### src/rtl/gray_pkg.sv
// Shared Gray-code helpers and decoder state type, used by both encoder and decoder.
// Functions work on zero-extended vectors, so any width up to GRAY_MAX_W is handled.
package gray_pkg;

   localparam int GRAY_MAX_W = 32;

   typedef enum logic {
      INIT,
      TRACK
   } gray_dec_state_t;

   function automatic logic [GRAY_MAX_W-1:0] gray2bin(input logic [GRAY_MAX_W-1:0] g);
      logic [GRAY_MAX_W-1:0] b;
      b[GRAY_MAX_W-1] = g[GRAY_MAX_W-1];
      for (int i = GRAY_MAX_W-2; i >= 0; i--) begin
         b[i] = b[i+1] ^ g[i];
      end
      return b;
   endfunction

   function automatic logic [GRAY_MAX_W-1:0] bin2gray(input logic [GRAY_MAX_W-1:0] b);
      return b ^ (b >> 1);
   endfunction

   // True when the two codes differ in exactly one bit.
   function automatic logic hamming_is_one(input logic [GRAY_MAX_W-1:0] a,
                                           input logic [GRAY_MAX_W-1:0] b);
      logic [GRAY_MAX_W-1:0] x;
      x = a ^ b;
      return (x != '0) && ((x & (x - 1)) == '0);
   endfunction

endpackage

### src/rtl/gray_sync_filter.sv
// Two-flop synchroniser plus stability filter for an asynchronous Gray bus.
// accept is combinational and fires once per stable run, on its (STABLE_CYCLES+1)th sample.
module gray_sync_filter
   import gray_pkg::*;
#(
   parameter int WIDTH         = 4,
   parameter int STABLE_CYCLES = 3
) (
   input  logic             clk,
   input  logic             rst_n,
   input  logic [WIDTH-1:0] gray_in,
   output logic [WIDTH-1:0] code,
   output logic             accept
);

   localparam int               CNT_W   = (STABLE_CYCLES > 1) ? $clog2(STABLE_CYCLES) : 1;
   localparam logic [CNT_W-1:0] CNT_MAX = CNT_W'(STABLE_CYCLES - 1);

   logic [WIDTH-1:0] r_s1;
   logic [WIDTH-1:0] r_s2;
   logic [WIDTH-1:0] r_cand;
   logic [CNT_W-1:0] r_cnt;
   logic             r_lock;
   logic             w_same;

   assign w_same = (r_s2 == r_cand);

   always_ff @(posedge clk or negedge rst_n) begin
      if (!rst_n) begin
         r_s1   <= '0;
         r_s2   <= '0;
         r_cand <= '0;
         r_cnt  <= '0;
         r_lock <= 1'b0;
      end else begin
         r_s1 <= gray_in;
         r_s2 <= r_s1;
         if (!w_same) begin
            r_cand <= r_s2;
            r_cnt  <= '0;
            r_lock <= 1'b0;
         end else if (r_cnt < CNT_MAX) begin
            r_cnt <= r_cnt + CNT_W'(1);
         end else if (!r_lock) begin
            r_lock <= 1'b1;
         end
      end
   end

   assign code   = r_cand;
   assign accept = w_same && (r_cnt == CNT_MAX) && !r_lock;

endmodule

### src/rtl/gray_bin_decoder.sv
// Gray-to-binary decoder: filtered accepts are decoded, step-checked and reported
// with a direction bit; multi-bit jumps raise err_pulse and sticky step_err.
//   state | meaning
//   INIT  | no code accepted yet since reset; next accept is loaded unchecked
//   TRACK | bin_out holds the last accepted code; accepts are step-checked
module gray_bin_decoder
   import gray_pkg::*;
#(
   parameter int WIDTH         = 4,
   parameter int STABLE_CYCLES = 3
) (
   input  logic             clk,
   input  logic             rst_n,
   input  logic [WIDTH-1:0] gray_in,
   input  logic             clr_err,
   output logic [WIDTH-1:0] bin_out,
   output logic             bin_valid,
   output logic             dir,
   output logic             err_pulse,
   output logic             step_err
);

   gray_dec_state_t  r_state;
   gray_dec_state_t  w_state_nxt;
   logic [WIDTH-1:0] r_bin_out;
   logic             r_bin_valid;
   logic             r_dir;
   logic             r_err_pulse;
   logic             r_step_err;

   logic [WIDTH-1:0] w_code;
   logic             w_accept;
   logic [WIDTH-1:0] w_new_bin;
   logic [WIDTH-1:0] w_old_gray;
   logic             w_load;
   logic             w_err;
   logic             w_dir;

   gray_sync_filter #(
      .WIDTH         (WIDTH),
      .STABLE_CYCLES (STABLE_CYCLES)
   ) u_filter (
      .clk     (clk),
      .rst_n   (rst_n),
      .gray_in (gray_in),
      .code    (w_code),
      .accept  (w_accept)
   );

   assign w_new_bin  = WIDTH'(gray2bin(GRAY_MAX_W'(w_code)));
   assign w_old_gray = WIDTH'(bin2gray(GRAY_MAX_W'(r_bin_out)));

   always_comb begin
      w_state_nxt = r_state;
      w_load      = 1'b0;
      w_err       = 1'b0;
      w_dir       = 1'b0;
      case (r_state)
         INIT: begin
            if (w_accept) begin
               w_load      = 1'b1;
               w_state_nxt = TRACK;
            end
         end
         TRACK: begin
            if (w_accept && (w_code != w_old_gray)) begin
               w_load = 1'b1;
               if (hamming_is_one(GRAY_MAX_W'(w_code), GRAY_MAX_W'(w_old_gray))) begin
                  w_dir = (w_new_bin == WIDTH'(r_bin_out + WIDTH'(1)));
               end else begin
                  w_err = 1'b1;
               end
            end
         end
         default: w_state_nxt = INIT;
      endcase
   end

   always_ff @(posedge clk or negedge rst_n) begin
      if (!rst_n) begin
         r_state     <= INIT;
         r_bin_out   <= '0;
         r_bin_valid <= 1'b0;
         r_dir       <= 1'b0;
         r_err_pulse <= 1'b0;
         r_step_err  <= 1'b0;
      end else begin
         r_state     <= w_state_nxt;
         r_bin_valid <= w_load;
         r_err_pulse <= w_err;
         if (w_load) begin
            r_bin_out <= w_new_bin;
            r_dir     <= w_dir;
         end
         // A new error on the same edge as clr_err keeps the flag set.
         r_step_err <= w_err | (r_step_err & ~clr_err);
      end
   end

   assign bin_out   = r_bin_out;
   assign bin_valid = r_bin_valid;
   assign dir       = r_dir;
   assign err_pulse = r_err_pulse;
   assign step_err  = r_step_err;

endmodule

### config.mk
export PLATFORM = ihp-sg13g2
export DESIGN_NAME = gray_bin_decoder
export DESIGN_NICKNAME = d
export VERILOG_FILES = /design/src/rtl/gray_pkg.sv /design/src/rtl/gray_sync_filter.sv /design/src/rtl/gray_bin_decoder.sv
export SDC_FILE = /design/constraint.sdc
export NUM_CORES = 1
export LEC_CHECK = 0
export BUFFER_PORTS_ARGS = -buffer_cell sg13g2_buf_1
export CORE_MARGIN = 20
export CORE_UTILIZATION = 51
export CTS_CLUSTER_SIZE = 5
export DETAILED_ROUTE_END_ITERATION = 10
export GPL_ROUTABILITY_DRIVEN = 0
export PLACE_DENSITY = 0.88
export SYNTH_ARGS = -nofsm -noshare
export SYNTH_HDL_FRONTEND = slang
export SYNTH_SLANG_ARGS = --single-unit
### constraint.sdc
create_clock -name clk -period 1.3 [get_ports clk]
set_clock_uncertainty 0.15 [all_clocks]
set_input_delay 0.26 -clock clk [delete_from_list [all_inputs] [get_ports clk]]
set_output_delay 0.26 -clock clk [all_outputs]
set_load 0.02 [all_outputs]
# After elaboration in Yosys (flattened, before gate mapping)
# Cells that the tools add are included.
dict set report word_totals {
  reg_bits 24
  latch_bits 0
  ram_bits 0
  mem_bits_ro 0
  inputBits 7
  output_inout_bits 8
  elab_cells 52
  mem_count 0
}
dict set report classes {
  n_addsub 3
  n_mul 0
  div 0
  magnitude_cmp 1
  n_eq_ne 6
  shift 0
  muxes 14
  bitwise_logic 10
  n_reduce_logical 7
}
# op n
set op_table {}
lappend op_table {{$and A4 B32 Y32} 1}
lappend op_table {{$logic_not A32 Y1} 1}
lappend op_table {{$reduce_bool A32 Y1} 1}
lappend op_table {{$mux W1} 11}
lappend op_table {{$eq A4 B4 Y1} 2}
lappend op_table {{$sub A4 B1 Y5 const B} 1}
lappend op_table {{$add A4 B1 Y4 const B} 1}
lappend op_table {{$logic_and A1 B1 Y1} 4}
lappend op_table {{$mux W2} 2}
lappend op_table {{$ne A2 B2 Y1 const B} 2}
lappend op_table {{$ne A4 B4 Y1} 1}
lappend op_table {{$xor A4 B3 Y4} 1}
lappend op_table {{$xor A4 B4 Y4} 1}
lappend op_table {{$xor A1 B1 Y1} 3}
lappend op_table {{$add A2 B1 Y2 const B} 1}
lappend op_table {{$eq A2 B2 Y1 const B} 1}
lappend op_table {{$lt A2 B2 Y1 const B} 1}
lappend op_table {{$not A1 Y1} 2}
lappend op_table {{$pmux W1 S2} 1}
lappend op_table {{$and A1 B1 Y1} 1}
lappend op_table {{$logic_not A1 Y1} 1}
lappend op_table {{$or A1 B1 Y1} 1}

# Depth between registers and ports, before layout
# Gate-level depths: netlist of the first run.
dict set report logic_depth {
  depth_word 10
  depth_mapped 6
  mapped_depth_nobuf 5
}

# Hierarchy
# From an unflattened synthesis of the first run, not the netlist that was laid out.
dict set report unflattened {
  cells_unflattened 100
  hier_area_um2 2064.7
}
# mod n_inst cells_each area_each_um2
set modules_own_cells {}
lappend modules_own_cells {gray_bin_decoder 1 68 1146.6}
lappend modules_own_cells {gray_sync_filter 1 32 918.1}

# Worst setup path after synthesis of the first run
# No wires, ideal clock.
dict set report synth_path {
  path_kind {reg2reg}
  from {register u_filter.r_cand[2], in the netlist u_filter.code[2]}
  to {register r_bin_out[0], in the netlist bin_out[0]}
  setup_time_ns 0.123
  arrival_ns 1.034
  t_required_ns 1.027
  slack_ns -0.006
  stages_incl_launch_ff 7
  path_cell_list {dfrbpq_1 buf_16 xor2_1 nor4_2 nand2_2 nor2_2 mux2_1}
}
dict set report synth_between {
  elab_chain_len 6
  word_cells_on_any_way 11
  cone_classes {eq/ne: 2; mux: 3; bitwise: 3; reduce/logical: 3}
}
# item line
set synth_rtl {}
lappend synth_rtl {{start, declared} gray_sync_filter.sv:21} ;# logic [WIDTH-1:0] r_cand;
lappend synth_rtl {{start signal, assigned} gray_sync_filter.sv:39} ;# r_cand <= r_s2;
lappend synth_rtl {{$eq A4 B4 Y1} gray_sync_filter.sv:26} ;# assign w_same = (r_s2 == r_cand);
lappend synth_rtl {{$logic_and A1 B1 Y1 (2 in a row)} gray_sync_filter.sv:51} ;# assign accept = w_same && (r_cnt == CNT_MAX) && !r_lock;
lappend synth_rtl {{$logic_and A1 B1 Y1} gray_bin_decoder.sv:66} ;# if (w_accept && (w_code != w_old_gray)) begin
lappend synth_rtl {{$mux W1} gray_bin_decoder.sv:66}
lappend synth_rtl {{$pmux W1 S2 (*)} gray_bin_decoder.sv:58} ;# case (r_state)
lappend synth_rtl {{net w_load} gray_bin_decoder.sv:35} ;# logic w_load;
lappend synth_rtl {{end signal, assigned} gray_bin_decoder.sv:92} ;# r_bin_out <= w_new_bin;
lappend synth_rtl {{end, declared} gray_bin_decoder.sv:25} ;# logic [WIDTH-1:0] r_bin_out;
# Mark *: on every way through the listed nets, which the timed path passes. The rest lies on a longest branch.
# A chain may end at the register's enable or synchronous reset.

# Final worst setup path of the first run
dict set report layout_path {
  from {register u_filter.r_cand[0], in the netlist u_filter.code[0]}
  to {register r_bin_out[2], in the netlist bin_out[2]}
}
# Same word-level chain as after synthesis.

==> summary.md, run 1 <==
| Metric | Value |
|---|---|
| Final core occ | 0.640 |
| Comb power frac | 0.078 |
| Drt first pass iters | 4 |
| Global-route wire length before repair | 5.83 mm |
| Clk sinks | 24 |
| Worst Path Buf+Inv | 2 |
| WL Metal3 | 1.42 mm |
| Failing checks | negative setup slack |
| Dpl cells | 129 |
| Inserted Clock Buffers | 5 |
| Worst-path clk slew | 0.07 ns |
| Commonest non-fill, non-tap cells in the layout | 45 x buf_1, 19 x dfrbpq_1, 11 x buf_2 |
| Max-fanout violation count | 0 |
| Clock Latency Late Sink | 0.20 ns |
| Sequential power share | 0.735 |
| Post-synthesis sequential area ratio | 0.545 |
| CTS root buf | buf_2 |
| Share of layout cells above drive strength 1 | 0.127 |
| Synthesized area per cell | 20.0 µm² |
| Worst endpoint required time | 1.24 ns |
| Antenna-violating nets left | 0 |
| Routed vias | 953 |
| Syn nets | 115 |
| Vias in the first global route | 933 |
| Number of antenna violations at the first check in global routing | 0 |
| Clock buffer depth | 2 |
| Sw Share | 0.159 |
| Cell Area, Synth | 2160 µm² |
| Die area | 11000 µm² |
| # setup viols final | 4 |
| Top_reg_cell synth | dfrbpq_1 |
| Crit-path cells | xor2_1, buf_1, or3_1, a221oi_1, buf_2, nor2_2, mux2_1 |
| Cell Int Power | 1160 µW |
| NetSw | 220 µW |
| # DRC | 0 |
| Metal4 routed WL | 175 µm |
| Final TNS setup | -0.243 ns |
| Vias per cell | 6.03 |
| CORE AREA | 3920 µm² |
| Max cap viols | 0 |
| Synth top area cells | dfrbpq_1 54%, xor2_1 6.7%, mux2_1 4.2% |
| Worst setup EP type | register |
| Worst setup margin | -0.0792 ns |
| Average wire per standard cell | 23.1 µm |
| Tot Pwr | 1380 µW |
| Cell Rows | 16 |
| Slew Limit Fails | 0 |
| Grt total ovfl | 0 |
| Drt total wl | 3.64 mm |
| Critical path type | register to register |
| Clock power frac | 0.187 |
| Rel. slew slack | 0.887 |
| Pwr Density | 549 nW/µm² |
| Hpwl dp | 2.47 mm |
| Post-Syn Instances | 108 |
| Leakage | 0.102 µW |
| Post-synth cell types | 27 |
| Commonest non-fill, non-tap cell in the layout | buf_1 |
| Metal2 wire length | 2.05 mm |
| Port Buffer Count | 14 |
| Nets | 164 |
| HP Class | register to register |
| Non-filler cells in the finished layout | 158 |
| Status | finished, violations left |
| Crit path max-delay family | flip-flops |
| Critical path depth | 7 |
| Tapcells | 0 |
| Io pins | 15 |
| Final period util | 1.06 |
| Hold Crit Depth | 0 |
| Ant diodes | 0 |
| Area growth syn-to-layout | 16.2% |
| RSZ-0062 raised after global routing | yes |
| Slew @ Worst Pin | 0.283 ns |
| Initial drt markers | 79 |
| FMAX | 725 MHz |
| Startpoint class of the critical path | register |
| Fin crit period | 1.38 ns |
| R2r worst-path depth | 7 |
| Synth Warn # | 1 |
| CTS tree | done |
| Endpoints failing hold | 0 |
| Slowest CP cell | dfrbpq_2 |
| Worst VDD drop | 3.26 mV |
| Critical Path Max Stage Delay | 0.23 ns |
| Post-Route Hold Slack | 0.0545 ns |
| Crit path max fanout | 4 |
| Initial Utilization | 0.551 |
| Post-synthesis register bit count | 24 |
| Die Width | 105 µm |
| Die H | 105 µm |
| H-tree levels | 2 |
| Largest net degree at the start of global routing | 9 |
| Post-synth top area share | 0.545 |
| CP Data Arrival Time | 1.32 ns |
| Area leader, netlist | dfrbpq_1 |
| Total track usage | 0.0500 |
[timing repair]
item,in CTS,in global routing
endpoints found under the hold margin,4,0
hold buffers,4,0
setup endpoints to repair,4,7
resized for setup,3,2
pin swaps,6,12
setup buffers,10,11
[registers in the layout (all words and copies together), names as in the netlist]
register / count
bin_valid: 1
dir: 1
u_filter.code: 4
step_err: 1
u_filter.r_cnt: 2
u_filter.r_s2: 4
err_pulse: 1
bin_out: 4
u_filter.r_lock: 1
r_state: 1
u_filter.r_s1: 4
[cells in the mapped netlist, types with 2 or more instances]
library cell and number:
buf_8 2, xor2_1 10, mux2_1 5, o21ai_1 6, nand3_1 6, nor2_1 3, nor3_1 4, xnor2_1 5
nand2_1 4, nand2b_1 4, nor2b_1 5, buf_1 6, dfrbpq_1 24, inv_1 6, a221oi_1 5, or3_1 2
[through the flow]
step / worst slack, ns / cell area (µm²)
final: -0.0792 / 2510
after global routing: -0.155 / 2510
after CTS: 0.000136 / 2450
after detailed placement: -0.0415 / 2240
after global placement: 0.0259 / 2240
after floorplan: 0.0212 / 2160
[area by class of cell]
| class | instances | area (µm²) |
|---|---|---|
| fill | 193 | 1410 |
| sequential | 24 | 1180 |
| multi-input combinational | 68 | 800 |
| timing repair buffer | 52 | 425 |
| clock buffer | 8 | 67.1 |
| inverter | 6 | 32.7 |
[worst paths after layout]
| path | from | to | slack [ns] |
|---|---|---|---|
| max reg2reg | u_filter.code[0] | bin_out[2] | -0.08 |
| min | u_filter.r_s1[0] | u_filter.r_s2[0] | 0.05 |
| min in group asynchronous | rst_n | u_filter.code[0] | 0.18 |
| min reg2reg | u_filter.r_s1[0] | u_filter.r_s2[0] | 0.05 |
| max | u_filter.code[0] | bin_out[2] | -0.08 |
| max in group asynchronous | rst_n | u_filter.r_lock | 0.61 |
[routing by layer]
| metal | part of all wire | global-route usage |
|---|---|---|
| Metal4 | 0.048 | 0 |
| Metal5 | 0 | 0 |
| Metal2 | 0.56 | 0.140 |
| Metal3 | 0.39 | 0.0694 |
[power by group through the flow]
stage | Clock (µW) | Sequential [µW] | Combinational [µW]
floorplan | 0 | 1030 | 67.6
global placement | 0 | 1030 | 82.5
detailed placement | 0 | 1030 | 87.7
CTS | 268 | 1010 | 101
global route | 295 | 1010 | 117
finish | 257 | 1010 | 108
[cells by family after synthesis]
family	synth area share
muxes	0.0513
buffers and inverters	0.0849
xor gates and xnor gates	0.101
AOI/OAI and AO/OA	0.0681
DFF	0.545
and+or+nand+nor	0.150
[worst reg2reg max path: stages (launching register included)]
cell	delay (ns)
dfrbpq_2	0.23
xor2_1	0.19
buf_1	0.11
or3_1	0.09
a221oi_1	0.08
buf_2	0.10
nor2_2	0.12
mux2_1	0.19
Power figures use the tool's default switching activity.
==> run 2, diff against run 1 <==
- ABC_AREA: default -> 1
- CORE_UTILIZATION: 51 -> 50
==> run 2 against run 1 <==
Compared with the run above: the run still ends with negative setup slack unresolved; setup slack improved by 0.053 ns; final area fell by 11%; hold slack got worse by 0.0071 ns; critical path depth did not move; largest power group unchanged; register-to-register slack improved by 0.05 ns; clock power fell by 14%; flip-flop and latch count did not move; power fell by 3.9%; via count fell by 13%; utilization fell by 0.67 points; sequential power barely moved; first-iteration DRC count rose by 7.6%; largest cell class unchanged; critical path type unchanged.
==> summary.md, run 2 <==
| Metric | Value |
|---|---|
| Global-route wire length before repair | 4.78 mm (-18%) |
| Status | finished, violations left |
| Area leader, netlist | dfrbpq_1 |
| # setup viols final | 5 (+1) |
| Average wire per standard cell | 20.8 µm (-9.8%) |
| Crit path max fanout | 6 (+2) |
| Total track usage | 0.0418 (-0.00827) |
| Share of layout cells above drive strength 1 | 0.0915 (-0.0350) |
| Max cap viols | 0 (unchanged) |
| Post-synthesis register bit count | 24 (unchanged) |
| Ant diodes | 0 (unchanged) |
| Reg-to-Reg Start | bin_out[1] |
| Area growth syn-to-layout | 15.3% |
| Dpl cells | 124 (-3.9%) |
| Worst setup EP type | register |
| Leakage | 0.0917 µW (-10%) |
| Main combinational cell family by area after synthesis | simple AND/OR/NAND/NOR gates |
| Number of antenna violations at the first check in global routing | 0 (unchanged) |
| Fillers | 171 (-11%) |
| Simple-Gate Fraction of Synth Area | 0.195 (+0.0443) |
| Hold Path Sink | step_err |
| Slew @ Worst Pin | 0.225 ns (-0.0579 ns) |
| Fin crit period | 1.33 ns (-0.0525 ns) |
| Top_reg_cell synth | dfrbpq_1 |
| Cell Rows | 15 (-1) |
| Reg2reg setup slack | -0.03 ns (+0.05 ns) |
| Hpwl dp | 2.16 mm (-13%) |
| CTS tree | done |
| Critical path type | register to register |
| Startpoint class of the critical path | register |
| Post-synthesis sequential area ratio | 0.610 (+0.0650) |
| Port Buffer Count | 14 (unchanged) |
| Initial Utilization | 0.549 (-0.00157) |
| Antenna-violating nets left | 0 (unchanged) |
| H-tree levels | 2 (unchanged) |
| Hold Crit Depth | 2 (+2) |
| Metal4 routed WL | 255 µm (+46%) |
| R2r worst-path depth | 7 (unchanged) |
| Synth Warn # | 1 (unchanged) |
| Inserted Clock Buffers | 5 (unchanged) |
| CTS root buf | buf_2 |
| Grt total ovfl | 0 (unchanged) |
| Failing checks | negative setup slack |
| Synth top area cells | dfrbpq_1 61%, nand2_1 11%, xnor2_1 11% |
| Max-fanout violation count | 0 (unchanged) |
| Tapcells | 0 (unchanged) |
| Worst setup margin | -0.0267 ns (+0.0525 ns) |
| Die H | 102 µm (-2.8%) |
| RSZ-0062 raised after global routing | yes |
| Post-synth top area share | 0.610 (+0.0650) |
| Post-synthesis xor/xnor area fraction | 0.120 (+0.0196) |
| Pwr Density | 596 nW/µm² (+8.4%) |
| Post-synthesis mux area share | 0 (-0.0513) |
| Metal2 wire length | 1.49 mm (-27%) |
| Largest net degree at the start of global routing | 9 (unchanged) |
| Reg2reg end | bin_out[2] |
| CORE AREA | 3510 µm² (-10%) |
| CP Data Arrival Time | 1.27 ns (-0.05 ns) |
| HP Class | primary input to register |
| Post-synthesis compound-gate area fraction | 0.0235 (-0.0445) |
| Most common cell in the netlist | nand2_1 |
| Initial drt markers | 85 (+7.6%) |
| Final core occ | 0.634 (-0.00669) |
| Worst-path clk slew | 0.07 ns (about the same) |
| Drt total wl | 2.96 mm (-19%) |
| Io pins | 15 (unchanged) |
| Routed vias | 827 (-13%) |
| Worst endpoint required time | 1.24 ns (about the same) |
| Clock Latency Late Sink | 0.20 ns (about the same) |
| Vias per cell | 5.82 (-3.4%) |
| Final period util | 1.02 (-0.0404) |
| Die Width | 102 µm (-2.8%) |
| Clock buffer depth | 2 (unchanged) |
| Rel. slew slack | 0.910 (+0.0231) |
| Nets | 151 (-7.9%) |
| Drt first pass iters | 4 (unchanged) |
| Worst VDD drop | 4.44 mV (+36%) |
| Hold Crit Start | clr_err |
| WL Metal3 | 1.21 mm (-15%) |
| FMAX | 754 MHz (+4.0%) |
| Non-filler cells in the finished layout | 142 (-10%) |
| Post-synth cell types | 15 (-44%) |
| Syn nets | 116 (+0.87%) |
| Slew Limit Fails | 0 (unchanged) |
| # DRC | 0 (unchanged) |
| Synthesized area per cell | 17.7 µm² (-11%) |
| Top cells by count, synth | 28 x nand2_1, 24 x dfrbpq_1, 14 x xnor2_1, 13 x inv_1, 7 x nand3_1 |
| Commonest non-fill, non-tap cells in the layout | 27 x nand2_1, 27 x buf_1, 21 x dfrbpq_1 |
| Vias in the first global route | 823 (-12%) |
| Endpoints failing hold | 0 (unchanged) |
| Clk sinks | 24 (unchanged) |
| Cell Area, Synth | 1930 µm² (-11%) |
| Die area | 10400 µm² (-5.5%) |
| Post-Syn Instances | 109 (+0.93%) |
## run 2: repair_timing
item                                    4_1_cts  5_1_grt
setup buffers                                 1        8
hold buffers                                  4        0
resized for setup                             1        3
hold endpoints to repair                      4        0
endpoints found under the setup margin        5        7
pin swaps                                     0        6
## run 2: critical path, cell delays in order, from the launching register on
cell      delay, ns
dfrbpq_2       0.23
xnor2_1        0.12
xnor2_1        0.15
nor2_2         0.10
nand4_1        0.21
buf_1          0.13
nand3_1        0.05
nand2_1        0.07
## run 2: power breakdown
part	total, µW	internal (µW)	switching (µW)
Clock	220	77.0	143
Combinational	90.9	42.6	48.2
Sequential	1010	1000	11.1
Total	1330	1120	202
## run 2: layout make-up
cell class,count,area [µm²],area share
sequential,24,1180,0.531
clock buffer,5,45.4,0.0204
inverter,13,70.8,0.0318
multi-input combinational,68,657,0.295
timing repair buffer,32,270,0.122
## run 2: routing by layer
layer,GRT usage,part of all wire,vias up
Metal1,-,-,419
Metal2,0.108,0.50,358
Metal3,0.0609,0.41,50
Metal4,0.00552,0.086,0
Metal5,0,0,-
## run 2: cell families after synthesis
group,count (synthesis)
AO/OA/AOI/OAI,5
XOR/XNOR,16
buffers and inverters,17
flip-flops,24
AND/OR/NAND/NOR,47
## run 2: how the worst max path moves through the flow
stage                    start          to  slack (ns)
floorplan           bin_out[2]  bin_out[2]        0.06
global placement    bin_out[1]  bin_out[2]        0.06
detailed placement  bin_out[1]  bin_out[2]       -0.04
CTS                 bin_out[2]  bin_out[2]       0.001
global route        bin_out[1]  bin_out[2]        -0.1
finish              bin_out[1]  bin_out[2]       -0.03
## run 2: stage by stage
stage               hold WS (ns)  area [µm²]  setup TNS [ns]  setup WS, ns  power (µW)
floorplan                 0.0336        1930               0        0.0588        1080
global placement          0.0357        2040               0        0.0588        1100
detailed placement        0.0342        2040         -0.0979       -0.0418        1100
CTS                       0.0410        2160               0       0.00124        1320
global route              0.0271        2220          -0.464       -0.0954        1370
finish                    0.0474        2220         -0.0494       -0.0267        1330
==> run 3, diff against run 2 <==
- CORE_AREA: default -> 20 20 83 86
- CORE_MARGIN: 20 -> default
- CORE_UTILIZATION: 50 -> default
- DIE_AREA: default -> 0 0 103 106
- MAX_ROUTING_LAYER: default -> Metal4
- PLACE_DENSITY: 0.88 -> 0.84
- clock period: 1.3 -> 1.4 ns (I/O delays scaled with it)
==> run 3 against run 2 <==
Compared with the run above: the run now ends clean; hold slack improved by 0.0056 ns; cell count is 4.9% lower; final area decreased by 2.6%; largest cell class unchanged; highest routed layer unchanged.
==> summary.md, run 3 (synthesis gave the netlist of run 2 again) <==
| Metric | Value |
|---|---|
| # DRC | 0 (unchanged) |
| Vias in the first global route | 780 (-5.2%) |
| Area growth syn-to-layout | 12.3% |
| Share of layout cells above drive strength 1 | 0.0741 (-0.0175) |
| Metal2 wire length | 1.36 mm (-9.0%) |
| Worst-path clk slew | 0.07 ns (about the same) |
| Cell Rows | 16 (+1) |
| Clock Latency Late Sink | 0.20 ns (about the same) |
| R2r worst-path depth | 9 (+2) |
| Final core occ | 0.574 (-0.0596) |
| CP Data Arrival Time | 1.25 ns (-0.02 ns) |
| Worst setup EP type | register |
| Dpl cells | 123 (-0.81%) |
| Vias per cell | 5.67 (-2.6%) |
| Critical path depth | 9 (+2) |
| Initial drt markers | 96 (+13%) |
| Port Buffer Count | 14 (unchanged) |
| Die H | 106 µm (+3.8%) |
| Clock buffer depth | 2 (unchanged) |
| Status | finished, final reports clean |
| Critical path type | register to register |
| Max-fanout violation count | 0 (unchanged) |
| Initial Utilization | 0.511 (-0.0383) |
| Reg-to-Reg Start | bin_out[1] |
| CORE AREA | 3770 µm² (+7.5%) |
| Io pins | 15 (unchanged) |
| Crit-path cells | xnor2_1, nand2_1, nand2_2, nor2_2, nand4_1, buf_2, buf_1, nand3_1, nand2_1 |
| Global-route wire length before repair | 4.59 mm (-3.9%) |
| Routed vias | 766 (-7.4%) |
| Tot Pwr | 1220 µW (-7.9%) |
| Die area | 10900 µm² (+4.7%) |
| # setup viols final | 0 (-5) |
| Pwr Density | 563 nW/µm² (-5.5%) |
| Critical Path Max Stage Delay | 0.26 ns (+0.03 ns) |
| Ant diodes | 0 (unchanged) |
| Inserted Clock Buffers | 5 (unchanged) |
| Crit path max fanout | 6 (unchanged) |
| Tapcells | 0 (unchanged) |
| Non-filler cells in the finished layout | 135 (-4.9%) |
| Reg2reg end | bin_out[1] |
| Antenna-violating nets left | 0 (unchanged) |
| Final period util | 0.935 (-0.0851) |
| Crit path top cell by count | nand2_1 |
| CTS root buf | buf_2 |
| Grt total ovfl | 0 (unchanged) |
| Leakage | 0.112 µW (+22%) |
| Die Width | 103 µm (+0.87%) |
| Commonest non-fill, non-tap cells in the layout | 28 x nand2_1, 23 x dfrbpq_1, 20 x buf_1 |
| Metal4 routed WL | 194 µm (-24%) |
| Fin crit period | 1.31 ns (-0.0170 ns) |
| Slew @ Worst Pin | 0.218 ns (-0.00678 ns) |
| CTS tree | done |
| Crit path max-delay family | simple AND/OR/NAND/NOR gates |
| Largest net degree at the start of global routing | 9 (unchanged) |
| Commonest non-fill, non-tap cell in the layout | nand2_1 |
| Startpoint class of the critical path | register |
| Number of antenna violations at the first check in global routing | 0 (unchanged) |
| Drt total wl | 2.78 mm (-5.9%) |
| Worst Path Buf+Inv | 2 (+1) |
| Worst endpoint required time | 1.34 ns (+0.10 ns) |
| Drt first pass iters | 4 (unchanged) |
| Nets | 144 (-4.6%) |
| Endpoints failing hold | 0 (unchanged) |
| Reg2reg setup slack | 0.09 ns (+0.12 ns) |
| CP Launch Point | bin_out[1] |
| Worst VDD drop | 7.08 mV (+59%) |
| CP Capture Point | bin_out[1] |
| Clk sinks | 24 (unchanged) |
| Average wire per standard cell | 20.6 µm (-1.0%) |
| Slew Limit Fails | 0 (unchanged) |
| Rel. slew slack | 0.913 (+0.00270) |
| H-tree levels | 2 (unchanged) |
| FMAX | 764 MHz (+1.3%) |
| Max cap viols | 0 (unchanged) |
| Hpwl dp | 2.13 mm (-1.2%) |
| Slowest CP cell | dfrbpq_1 |
| Total track usage | 0.0563 (+0.0146) |
| WL Metal3 | 1.23 mm (+1.8%) |
| HP Class | register to register |
run 3: cell types whose count changed in the layout (fill, tap and decap cells not counted), sizes merged:
cell / change
buf: -7
run 3: report_power, final:
| part | switching, µW | internal [µW] |
|---|---|---|
| combinational | 39.7 | 34.4 |
| clock | 133 | 71.5 |
| sequential | 10.7 | 931 |
run 3: area by class of cell:
class	count	area, µm²
inverters	13	70.8
multi-input cells	68	653
clock buffers	5	45.4
flip-flops and latches	24	1180
fillers	197	1610
repair buffers	25	220
run 3: worst min-delay path by stage:
stage	slack [ns]	to	cells after the start	from
final	0.05	u_filter.r_s2[0]	0	u_filter.r_s1[0]
after global routing	0.04	step_err	2	clr_err
after CTS	0.004	u_filter.r_s1[3]	1	gray_in[3]
after detailed placement	0.04	u_filter.r_s2[2]	0	u_filter.r_s1[2]
after global placement	0.04	u_filter.r_s2[2]	0	u_filter.r_s1[2]
after floorplan	0.03	u_filter.r_s2[0]	0	u_filter.r_s1[0]
run 3: stage by stage:
step	worst slack, ns	instance area (µm²)	hold WS, ns	setup TNS [ns]
after global placement	0.123	2030	0.0351	0
after floorplan	0.159	1930	0.0336	0
after CTS	0.0176	2120	0.00417	0
final	0.0903	2170	0.0530	0
after global routing	-0.0224	2170	0.0359	-0.0224
after detailed placement	0.0503	2030	0.0369	0
run 3: metal layers:
| metal | vias up | share of wire | GRT usage |
|---|---|---|---|
| Metal1 | 403 | - | - |
| Metal4 | 0 | 0.070 | 0.00138 |
| Metal2 | 323 | 0.49 | 0.0998 |
| Metal5 | - | 0 | - |
| Metal3 | 40 | 0.44 | 0.0645 |
run 3: worst register-to-register path: cells and delay by family (launching register included):
| kind | cells | stage delay (ns) |
|---|---|---|
| and+or+nand+nor | 6 | 0.44 |
| DFF | 1 | 0.26 |
| buffers and inverters | 2 | 0.20 |
| xor gates and xnor gates | 1 | 0.14 |
run 3: what timing repair did:
item | 4_1_cts | 5_1_grt
gates resized for setup | 0 | 1
setup buffers | 0 | 3
endpoints found under the setup margin | 0 | 6
endpoints found under the hold margin | 3 | 1
hold buffers | 3 | 1
